`config.mk`:
```
export PLATFORM = asap7
export DESIGN_NAME = mem_arbiter
export DESIGN_NICKNAME = d
export VERILOG_FILES = /design/src/rtl/mem_arbiter.sv
export SDC_FILE = /design/constraint.sdc
export NUM_CORES = 1
export LEC_CHECK = 0
export BUFFER_PORTS_ARGS = -buffer_cell BUFx2_ASAP7_75t_R
export CAP_MARGIN = 25
export CORE_MARGIN = 1.2
export CORE_UTILIZATION = 30
export CORNER = WC
export CTS_CLUSTER_DIAMETER = 5
export DETAILED_ROUTE_END_ITERATION = 12
export HOLD_SLACK_MARGIN = 15.0
export SYNTH_ARGS = -nofsm -noshare
export SYNTH_HDL_FRONTEND = slang
export SYNTH_SLANG_ARGS = --single-unit
```
`constraint.sdc`:
```
# times in ps, capacitances in fF
create_clock -name clk -period 890 [get_ports clk]
set_input_delay 178 -clock clk [delete_from_list [all_inputs] [get_ports clk]]
set_output_delay 178 -clock clk [all_outputs]
set_load 3 [all_outputs]
```
`src/rtl/mem_arbiter.sv`:
```
// Two-port arbiter in front of the single SDRAM controller: one buffered request per port,
// watchdog abort after TIMEOUT cycles in WAIT. Define ARB_ROUND_ROBIN_EN for round-robin ties.
module mem_arbiter #(
    parameter int AW      = 16,
    parameter int DW      = 16,
    parameter int TIMEOUT = 255
) (
    input  logic          clk,
    input  logic          rst,
    input  logic [AW-1:0] p0_addr,
    input  logic [DW-1:0] p0_wdata,
    input  logic          p0_read,
    input  logic          p0_write,
    output logic          p0_busy,
    output logic          p0_ready,
    output logic [DW-1:0] p0_rdata,
    input  logic [AW-1:0] p1_addr,
    input  logic [DW-1:0] p1_wdata,
    input  logic          p1_read,
    input  logic          p1_write,
    output logic          p1_busy,
    output logic          p1_ready,
    output logic [DW-1:0] p1_rdata,
    output logic [AW-1:0] mem_addr,
    output logic [DW-1:0] mem_wdata,
    output logic          mem_read,
    output logic          mem_write,
    input  logic          mem_busy,
    input  logic          mem_ready,
    input  logic [DW-1:0] mem_rdata,
    output logic          grant,
    output logic          timeout_err
);

    localparam int CW = (TIMEOUT > 1) ? $clog2(TIMEOUT) : 1;
    localparam logic [CW-1:0] LIM = CW'((TIMEOUT > 0) ? TIMEOUT - 1 : 0);
    localparam bit WD_EN = (TIMEOUT > 0);

    typedef enum logic {S_IDLE, S_WAIT} state_t;

    state_t        r_state, w_state_nxt;
    logic [1:0]    r_pend, r_op, r_ready;
    logic [AW-1:0] r_addr  [2];
    logic [DW-1:0] r_wdata [2];
    logic [DW-1:0] r_rdata [2];
    logic [AW-1:0] r_mem_addr;
    logic [DW-1:0] r_mem_wdata;
    logic          r_mem_read, r_mem_write, r_grant, r_timeout;
    logic [CW-1:0] r_cnt;

    logic [1:0]    w_rd, w_wr, w_fin;
    logic [AW-1:0] w_addr [2];
    logic [DW-1:0] w_wdata [2];
    logic          w_sel, w_issue, w_done, w_abort;

    assign w_rd    = {p1_read, p0_read};
    assign w_wr    = {p1_write, p0_write};
    assign w_addr  = '{p0_addr, p1_addr};
    assign w_wdata = '{p0_wdata, p1_wdata};
    assign w_fin   = {2{w_done | w_abort}} & {r_grant, ~r_grant};

`ifdef ARB_ROUND_ROBIN_EN
    logic r_last;

    // On a tie the port that did not win last time goes next.
    always_comb w_sel = (r_pend == 2'b11) ? ~r_last : r_pend[1];

    always_ff @(posedge clk or posedge rst) begin
        if (rst)          r_last <= 1'b1;
        else if (w_issue) r_last <= w_sel;
    end
`else
    always_comb w_sel = r_pend[1];
`endif

    always_ff @(posedge clk or posedge rst) begin
        if (rst) r_state <= S_IDLE;
        else     r_state <= w_state_nxt;
    end

    always_comb begin
        w_state_nxt = r_state;
        case (r_state)
            S_IDLE:  if (w_issue) w_state_nxt = S_WAIT;
            S_WAIT:  if (w_done || w_abort) w_state_nxt = S_IDLE;
            default: w_state_nxt = S_IDLE;
        endcase
    end

    always_comb begin
        w_issue = 1'b0;
        w_done  = 1'b0;
        w_abort = 1'b0;
        case (r_state)
            S_IDLE: w_issue = (|r_pend) && !mem_busy;
            S_WAIT: begin
                w_done  = mem_ready;
                w_abort = WD_EN && !mem_ready && (r_cnt == LIM);
            end
            default: ;
        endcase
    end

    // Pending slots: a strobe is taken only into an empty slot; read wins over write.
    always_ff @(posedge clk or posedge rst) begin
        if (rst) begin
            r_pend <= '0;
            r_op   <= '0;
            for (int i = 0; i < 2; i++) begin
                r_addr[i]  <= '0;
                r_wdata[i] <= '0;
            end
        end else begin
            for (int i = 0; i < 2; i++) begin
                if (w_fin[i]) begin
                    r_pend[i] <= 1'b0;
                end else if (!r_pend[i] && (w_rd[i] || w_wr[i])) begin
                    r_pend[i]  <= 1'b1;
                    r_op[i]    <= !w_rd[i];
                    r_addr[i]  <= w_addr[i];
                    r_wdata[i] <= w_wdata[i];
                end
            end
        end
    end

    always_ff @(posedge clk or posedge rst) begin
        if (rst) begin
            r_mem_addr  <= '0;
            r_mem_wdata <= '0;
            r_mem_read  <= 1'b0;
            r_mem_write <= 1'b0;
            r_grant     <= 1'b0;
            r_timeout   <= 1'b0;
            r_cnt       <= '0;
            r_ready     <= '0;
            r_rdata[0]  <= '0;
            r_rdata[1]  <= '0;
        end else begin
            r_mem_read  <= 1'b0;
            r_mem_write <= 1'b0;
            r_ready     <= '0;
            if (w_issue) begin
                r_mem_addr  <= r_addr[w_sel];
                r_mem_wdata <= r_wdata[w_sel];
                r_mem_read  <= !r_op[w_sel];
                r_mem_write <= r_op[w_sel];
                r_grant     <= w_sel;
                r_cnt       <= '0;
            end
            if (r_state == S_WAIT) r_cnt <= r_cnt + 1'b1;
            if (w_done || w_abort) begin
                r_ready[r_grant] <= 1'b1;
                if (!r_op[r_grant]) r_rdata[r_grant] <= w_done ? mem_rdata : '1;
            end
            if (w_abort) r_timeout <= 1'b1;
        end
    end

    assign p0_busy     = r_pend[0];
    assign p1_busy     = r_pend[1];
    assign p0_ready    = r_ready[0];
    assign p1_ready    = r_ready[1];
    assign p0_rdata    = r_rdata[0];
    assign p1_rdata    = r_rdata[1];
    assign mem_addr    = r_mem_addr;
    assign mem_wdata   = r_mem_wdata;
    assign mem_read    = r_mem_read;
    assign mem_write   = r_mem_write;
    assign grant       = r_grant;
    assign timeout_err = r_timeout;

endmodule

```
==> metrics.csv, run 1 <==
metric;value;unit
status;complete, no violations;
dr.pass1.iters;4;
port_buffers;159;
cts_hold_buf;0;
hold_ws;80.6;ps
fin_skew;8.28;ps
grt_first_pass_wirelength;3880;µm
gp_congestion;0.537;
clock-root-buffer;BUFx4;
cts_resized;0;
syn-mean-instance-area;0.152;µm²
whs_path_depth;3;
clkTransAtPathRegs;26;ps
setup_tns;0;ps
wl_per_cell;2.22;µm
ys_types;24;
cts_setup_buffers;0;
wl_m4;206;µm
ant_nets;0;
vias;7451;
grt-ovfl-total;0;
ys_dominant_reg_cell;DFFASRHQNx1;
clk_latency;128;ps
drt_iter0_drc;127;
routed_wl;2540;µm
worst_ep_required_time;712;ps
seq_area_frac_synth;51.9;%
worstMarginPinSlew;272;ps
grt_setup_unrepaired;false;
clock-sinks;147;
hold_path.class;input pin to flip-flop;
holdCritStartpoint;mem_rdata[5];
period_share;71.5;%
core;351;µm²
maxCapViolCount;0;
synth_most_common_cell;INVx1;
fmax;1570;MHz
maxSlewViolCount;0;
r2r_end;p0_rdata[2];
groute.layer.m3.usage;12.8;%
seq_power_share;44.5;%
area_growth;24.2;%
cts_buffer_depth;2;
path_max_fanout;18;
endpoint_kind;output pin;
die-area;454;µm²
r2r_slack;254;ps
drive_gt1_share;35.6;%
dp_hpwl;1830;µm
die_y;21.3;µm
cp.arrival;458;ps
netlist.top_cell.by_area;DFFASRHQNx1;
drt-m2-wl;1010;µm
synth-seq-cells;147;
switchingPower;240;µW
clkPwrFrac;21.4;%
power_leakage;1190;nW
p_int;436;µW
fill_cells;1771;
grt_max_degree;83;
p_per_area;5080;nW/µm²
post-route-drc-count;0;
nets;1082;
worst_setup_path_start_kind;flip-flop;
htreeDepth;4;
grt_pass1_vias;6899;
min_delay_worst_endpoint;p0_rdata[5];
swShare;35.4;%
slew_headroom;15.1;%
yosys.area.top_type_share;51.9;%
pwr-share-comb;34.1;%
rows;69;
die_x;21.3;µm
dr_wl_m3;1160;µm
r2r-start;r_state;
ff2ff_path_depth;6;
async_reset_ff_share;100;%
syn-instance-count;704;
use_m4;2.19;%
min_period;636;ps
cts_tree;done;
diodes;0;
syn-cell-area;107;µm²
initial_core_util;30.6;%
ioPinCount;160;
ys_warn_count;1;
use_m2;15.6;%
hold_viol_final;0;
grt_busiest_layer;M2;
yosys-top-cells-count;INVx1 (151), DFFASRHQNx1 (147), AOI21x1 (67);
grt.total_usage;6.85;%
via_per_inst;6.51;
numCtsBuffers;17;
synth_area_leaders;DFFASRHQNx1 (52%), AOI21x1 (7.3%), AO211x2 (7.2%);
critical_path_class;flip-flop to output pin;
ir_drop;1.11;mV
finalSetupViolations;0;
## cell families after synthesis
logic type | count (synthesis) | synth area share (%)
compound gates | 254 | 29.8
buf+inv | 200 | 9.75
flops | 147 | 51.9
simple gates | 100 | 8.24
xor+xnor | 2 | 0.299
other cells | 1 | 0.0407
## placed cells by master (no fill, tap or decap), types with 2 or more instances in the layout
| cell | synthesis | routed |
|---|---|---|
| AO21x1 | 41 | 41 |
| OR4x1 | 3 | 3 |
| OAI21x1 | 7 | 7 |
| AOI21x1 | 67 | 67 |
| CKINVDCx5p33 | 0 | 4 |
| NOR2x1 | 37 | 37 |
| OA211x2 | 66 | 66 |
| INVx5 | 0 | 3 |
| AO211x2 | 33 | 33 |
| INVx1 | 151 | 149 |
| NAND2x1 | 38 | 38 |
| CKINVDCx6p67 | 0 | 3 |
| BUFx10 | 0 | 16 |
| DFFASRHQNx1 | 147 | 147 |
| INVx4 | 0 | 4 |
| AND2x2 | 6 | 6 |
| TIEHIx1 | 1 | 147 |
| OA21x2 | 38 | 38 |
| OR3x1 | 8 | 8 |
| XNOR2x2 | 2 | 2 |
| OR2x2 | 3 | 3 |
| BUFx2 | 41 | 170 |
| AND3x1 | 3 | 3 |
| BUFx3 | 5 | 2 |
## routing by layer
| layer | share of wire (%) | vias up |
|---|---|---|
| M1 | - | 2733 |
| M2 | 40 | 4163 |
| M3 | 46 | 433 |
| M4 | 8.1 | 120 |
| M5 | 6.3 | 2 |
| M6 | 0 | 0 |
| M7 | 0 | - |
## worst max path at each step
stage                         start           end  slack [ps]  cells after the start
after CTS                     grant         grant         252                      2
after floorplan                 rst         grant          10                      1
after detailed placement  mem_ready  p0_rdata[13]         221                      7
after global routing          grant         grant         232                      2
after global placement    mem_ready   p0_rdata[4]         232                      7
final                         grant         grant         254                      2
## flip-flops by register name, indices dropped and copies added, names as in the netlist, 2 cells and up
name / cells
mem_addr: 16
mem_wdata: 16
p0_rdata: 16
p1_rdata: 16
r_addr: 32
r_cnt: 8
r_op: 2
r_pend: 2
r_ready: 2
r_wdata: 32
## cell type report
type / instances / area (µm²) / share of cell area, %
inverter: 151 / 6.68 / 5.01
timing repair buffer: 174 / 12.8 / 9.62
tap: 138 / 4.02 / 3.02
clock buffer: 17 / 3.37 / 2.53
tie: 147 / 6.43 / 4.82
sequential: 147 / 55.7 / 41.8
multi-input combinational: 356 / 41.1 / 30.8
clock inverter: 15 / 3.16 / 2.37
## worst max-delay path: stages (launching register included)
cell         delay (ps)
DFFASRHQNx1         171
INVx1                96
BUFx2                63
## power by group through the flow
stage	clock network, mW	logic (mW)	registers [mW]
detailed placement	0	0.233	0.305
global placement	0	0.232	0.305
global route	0.152	0.246	0.306
floorplan	0	0.177	0.299
CTS	0.147	0.234	0.302
finish	0.145	0.231	0.301
## metrics by stage
step	area, µm²	util, %	total power, mW	setup slack (ps)	instances
after floorplan	114	-	0.476	9.69	850
after global placement	127	36.1	0.537	232	1113
after detailed placement	127	36.1	0.539	221	1113
after CTS	133	38.0	0.683	252	1145
after global routing	133	38.0	0.704	232	1145
final	133	38.0	0.677	254	1145
Note: power is estimated with default switching activity, not from simulation.
==> run 2, diff against run 1 <==
==> constraint.sdc (replaced) <==
# times in ps, capacitances in fF
create_clock -name clk -period 665 [get_ports clk]
set_input_delay 133 -clock clk [delete_from_list [all_inputs] [get_ports clk]]
set_output_delay 133 -clock clk [all_outputs]
set_load 3 [all_outputs]
==> run 2 against run 1 <==
  * Largest cell class unchanged
  * Worst hold slack got worse by 41 ps
  * Count of clock-buffer cells in the layout rose by 5
  * Clock skew rose by 0.33 ps
==> metrics.csv, run 2 (same netlist as run 1, synthesis figures left out) <==
metric;value;unit;change
status;complete, no violations;;unchanged
vias;7564;;was 7451
maxCapViolCount;0;;unchanged
hold_viol_final;0;;unchanged
ir_drop;1.80;mV;was 1.11 mV
grt_pass1_vias;6905;;was 6899
most-common-layout-cells;BUFx2 (176), INVx1 (149), DFFASRHQNx1 (147), TIEHIx1 (147), AOI21x1 (67);;was BUFx2 (170), INVx1 (149), DFFASRHQNx1 (147), TIEHIx1 (147), AOI21x1 (67)
multi_input_area;41.1;µm²;unchanged
finalSetupViolations;0;;unchanged
dp_hpwl;1850;µm;was 1830 µm
maxSlewViolCount;0;;unchanged
setup_tns;0;ps;unchanged
place_area;127;µm²;about the same
grt_setup_unrepaired;false;;unchanged
die_y;21.3;µm;unchanged
clkTransAtPathRegs;24;ps;was 26 ps
grt.total_usage;6.95;%;was 6.85%
nets;1087;;was 1082
wl_per_cell;2.27;µm;was 2.22 µm
ant_nets;0;;unchanged
drt_iter0_drc;157;;was 127
power_leakage;1200;nW;was 1190 nW
cts_tree;done;;unchanged
fill_cells;1754;;was 1771
numCtsBuffers;17;;unchanged
cp.arrival;648;ps;was 458 ps
die_x;21.3;µm;unchanged
min_period;557;ps;
final_common_cell;BUFx2;;unchanged
ioPinCount;160;;unchanged
worst_ep_required_time;756;ps;was 712 ps
initial_core_util;30.6;%;unchanged
p_per_area;6800;nW/µm²;was 5080 nW/µm²
cts_hold_buf;0;;unchanged
cts_resized;0;;unchanged
worst_setup_path_start_kind;flip-flop;;unchanged
ff_latch_area;55.7;µm²;unchanged
period_share;83.7;%;
clock-root-buffer;BUFx4;;unchanged
routed_wl;2610;µm;was 2540 µm
fin_skew;8.61;ps;was 8.28 ps
gp_congestion;0.551;;was 0.537
core;351;µm²;unchanged
cts_setup_buffers;0;;unchanged
grt-ovfl-total;0;;unchanged
fin_area;132;µm²;was 133 µm²
endpoint_kind;flip-flop;;was output pin
worstMarginPinSlew;270;ps;was 272 ps
stdcell_count;1148;;was 1145
rows;69;;unchanged
hold_path.class;input pin to flip-flop;;unchanged
clock-sinks;147;;unchanged
drive_gt1_share;35.7;%;was 35.6%
post-route-drc-count;0;;unchanged
die-area;454;µm²;unchanged
clk_latency;125;ps;was 128 ps
htreeDepth;4;;unchanged
dr.pass1.iters;4;;unchanged
diodes;0;;unchanged
critical_path_class;flip-flop to flip-flop;;was flip-flop to output pin
path_max_fanout;23;;was 18
largest_registers;r_addr x32, r_wdata x32;;unchanged
grt_first_pass_wirelength;3890;µm;was 3880 µm
slew_headroom;15.6;%;was 15.1%
fmax;1800;MHz;
port_buffers;159;;unchanged
area_growth;23.0;%;was 24.2%
grt_max_degree;67;;was 83
via_per_inst;6.59;;was 6.51
cts_buffer_depth;2;;unchanged
dp_cells;1118;;was 1113
## run 2: layer usage
metal	global-route usage (%)	routed length [µm]
M7	0	0
M3	13.6	1240
M2	16.0	1050
M5	2.46	115
M6	0	0
M4	2.11	210
## run 2: final cells by class
type / instances / share of cell area (%)
well taps: 138 / 3.05
multi-input cells: 356 / 31.1
clock buffers: 22 / 3.08
flip-flops and latches: 147 / 42.2
tie cells: 147 / 4.87
clock inverters: 8 / 0.486
inverters: 151 / 5.08
repair buffers: 179 / 10.1
## run 2: final timing paths
| check | start | end | slack [ps] | cells past startpoint |
|---|---|---|---|---|
| setup / recovery | r_state | r_addr[23] | 108 | 5 |
| hold / removal | mem_rdata[13] | p1_rdata[13] | 40 | 3 |
| setup reg to reg | r_state | r_addr[23] | 108 | 5 |
| hold reg to reg | p0_rdata[8] | p0_rdata[8] | 83 | 1 |
| max in group asynchronous | rst | r_pend[0] | 443 | 3 |
| min in group asynchronous | rst | mem_addr[4] | 51 | 2 |
## run 2: stage by stage
step	worst slack, ps	util [%]	hold slack [ps]	power (mW)
2_1_floorplan	195	-	78.2	0.635
5_1_grt	88.7	37.6	30.0	0.932
3_3_place_gp	116	36.3	83.1	0.719
3_5_place_dp	107	36.3	83.7	0.723
6_report	108	37.6	39.6	0.897
4_1_cts	100	37.6	32.6	0.904
## run 2: report_power, final
group | switching (mW) | leakage [nW] | total, mW | internal [mW]
logic | 0.169 | 728 | 0.313 | 0.143
clock network | 0.0800 | 92.2 | 0.182 | 0.102
registers | 0.0562 | 378 | 0.402 | 0.345
total | 0.305 | 1200 | 0.897 | 0.590
## run 2: worst max-delay path: stages, from the launching register on
cell and delay [ps]:
DFFASRHQNx1 133, INVx1 62, AO31x2 87, BUFx2 119, AO211x2 77, OA21x2 32
==> run 3, diff against run 2 <==
==> constraint.sdc (replaced) <==
# times in ps, capacitances in fF
create_clock -name clk -period 562 [get_ports clk]
set_input_delay 112.4 -clock clk [delete_from_list [all_inputs] [get_ports clk]]
set_output_delay 112.4 -clock clk [all_outputs]
set_load 3 [all_outputs]
==> run 3 against run 2 <==
  * Die area is the same
  * Final cell count rose by 2.2%
  * Register-to-register slack worse by 43 ps
  * Wire length down 0.46%
  * First-iteration DRC count is 82% higher
  * Core utilization grew 0.61 points
  * Flip-flop and latch count is the same
  * Sequential share of layout area down 0.67 points
  * Non-clock buffer count grew 25
  * Via count decreased by 0.13%
  * Worst setup slack got worse by 62 ps
  * Critical path type is now flip-flop to output pin
==> metrics.csv, run 3 (same netlist as run 1, synthesis figures left out) <==
metric;value;unit;change
clock-root-buffer;BUFx4;;unchanged
dp_cells;1126;;was 1118
dp_hpwl;1840;µm;was 1850 µm
fin_ws;46.1;ps;was 108 ps
r2r_end;r_addr[4];;was r_addr[23]
clk_latency;126;ps;was 125 ps
fin_skew;8.56;ps;was 8.61 ps
endpoint_kind;output pin;;was flip-flop
drt_iter0_drc;285;;was 157
core;351;µm²;unchanged
worst_setup_path_start_kind;flip-flop;;unchanged
critical_path_class;flip-flop to output pin;;was flip-flop to flip-flop
dr_wl_m3;1190;µm;was 1240 µm
grt_max_degree;80;;was 67
gp_congestion;0.537;;was 0.551
power_leakage;1240;nW;was 1200 nW
p_per_area;8000;nW/µm²;was 6800 nW/µm²
htreeDepth;4;;unchanged
drive_gt1_share;37.3;%;was 35.7%
cts_setup_buffers;0;;unchanged
min_period;516;ps;
final_util;38.2;%;was 37.6%
stdcell_count;1173;;was 1148
most-common-layout-cells;BUFx2 (194), INVx1 (149), DFFASRHQNx1 (147), TIEHIx1 (147), AOI21x1 (67);;was BUFx2 (176), INVx1 (149), DFFASRHQNx1 (147), TIEHIx1 (147), AOI21x1 (67)
routed_wl;2600;µm;was 2610 µm
via_per_inst;6.44;;was 6.59
drt-m2-wl;1040;µm;was 1050 µm
fmax;1940;MHz;
largest_registers;r_addr x32, r_wdata x32;;unchanged
period_share;91.8;%;
grt-ovfl-total;0;;unchanged
slew_headroom;26.6;%;was 15.6%
pwr-share-comb;34.9;%;about the same
port_buffers;159;;unchanged
place_ws;72.7;ps;was 107 ps
ioPinCount;160;;unchanged
die-area;454;µm²;unchanged
seq_power_share;44.3;%;was 44.8%
vias;7554;;was 7564
maxSlewViolCount;0;;unchanged
cts_tree;done;;unchanged
clock-sinks;147;;unchanged
p_int;711;µW;was 590 µW
nets;1112;;was 1087
finalSetupViolations;0;;unchanged
ir_drop;1.93;mV;was 1.80 mV
hold_path.class;input pin to async pin;;was input pin to flip-flop
die_y;21.3;µm;unchanged
rows;69;;unchanged
wl_m4;194;µm;was 210 µm
grt_setup_unrepaired;false;;unchanged
cp.arrival;403;ps;was 648 ps
grt.total_usage;7.00;%;was 6.95%
worstMarginPinSlew;235;ps;was 270 ps
cts_buffer_depth;2;;unchanged
r2r_slack;65;ps;was 108 ps
ant_nets;0;;unchanged
diodes;0;;unchanged
final_common_cell;BUFx2;;unchanged
grt_pass1_vias;6948;;was 6905
maxCapViolCount;0;;unchanged
setup_tns;0;ps;unchanged
initial_core_util;30.6;%;unchanged
hold_viol_final;0;;unchanged
worst_ep_required_time;450;ps;was 756 ps
switchingPower;361;µW;was 305 µW
dr.pass1.iters;4;;unchanged
status;complete, no violations;;unchanged
r2r-start;r_cnt[5];;was r_state
clkTransAtPathRegs;24;ps;about the same
post-route-drc-count;0;;unchanged
clkPwrFrac;20.9;%;was 20.3%
numCtsBuffers;17;;unchanged
wl_per_cell;2.22;µm;was 2.27 µm
ff2ff_path_depth;6;;was 5
swShare;33.6;%;was 34.1%
area_growth;25.0;%;was 23.0%
path_max_fanout;34;;was 23
grt_first_pass_wirelength;3920;µm;was 3890 µm
die_x;21.3;µm;unchanged
==> run 3: final cells by class <==
cell class	instances	area, µm²
Fill cell	1772	217
Sequential cell	147	55.7
Multi-Input combinational cell	356	41.1
Timing Repair Buffer	204	15.2
Inverter	151	6.71
Tie cell	147	6.43
Clock buffer	23	4.37
Tap cell	138	4.02
Clock inverter	7	0.569
==> run 3: what timing repair did <==
item	4_1_cts	5_1_grt
hold buffers	13	4
gates resized for setup	0	0
hold endpoints to repair	54	8
==> run 3: routing by layer <==
layer,track usage [%],share of wire [%]
M2,16.0,40
M3,13.0,46
M4,2.17,7.5
M5,3.47,6.5
M6,0,0
M7,0,0
==> run 3: worst max-delay path by stage <==
| stage | cells after the start | endpoint | start |
|---|---|---|---|
| finish | 2 | p1_busy | r_pend[1] |
| global route | 2 | p1_busy | r_pend[1] |
| CTS | 2 | p1_busy | r_pend[1] |
| detailed placement | 6 | r_addr[19] | mem_ready |
| global placement | 6 | r_addr[28] | mem_ready |
| floorplan | 6 | r_op[1] | r_cnt[5] |
==> run 3: power groups by stage <==
stage	clock [mW]	sequential, mW	combinational [mW]
3_3_place_gp	0	0.480	0.373
6_report	0.224	0.475	0.374
4_1_cts	0.229	0.476	0.378
5_1_grt	0.237	0.482	0.397
3_5_place_dp	0	0.481	0.376
2_1_floorplan	0	0.472	0.279
==> run 3: per-stage QoR <==
| step | total power, mW | cell area [µm²] | hold WS [ps] |
|---|---|---|---|
| 3_5_place_dp | 0.857 | 128 | 84.2 |
| 3_3_place_gp | 0.853 | 128 | 83.1 |
| 6_report | 1.07 | 134 | 33.9 |
| 4_1_cts | 1.08 | 134 | 15.1 |
| 5_1_grt | 1.12 | 134 | 23.8 |
| 2_1_floorplan | 0.751 | 114 | 78.2 |
==> run 3: worst max-delay path, cell delays in order (launching register included) <==
cell and delay (ps):
DFFASRHQNx1 122, INVx3 84, BUFx2 70
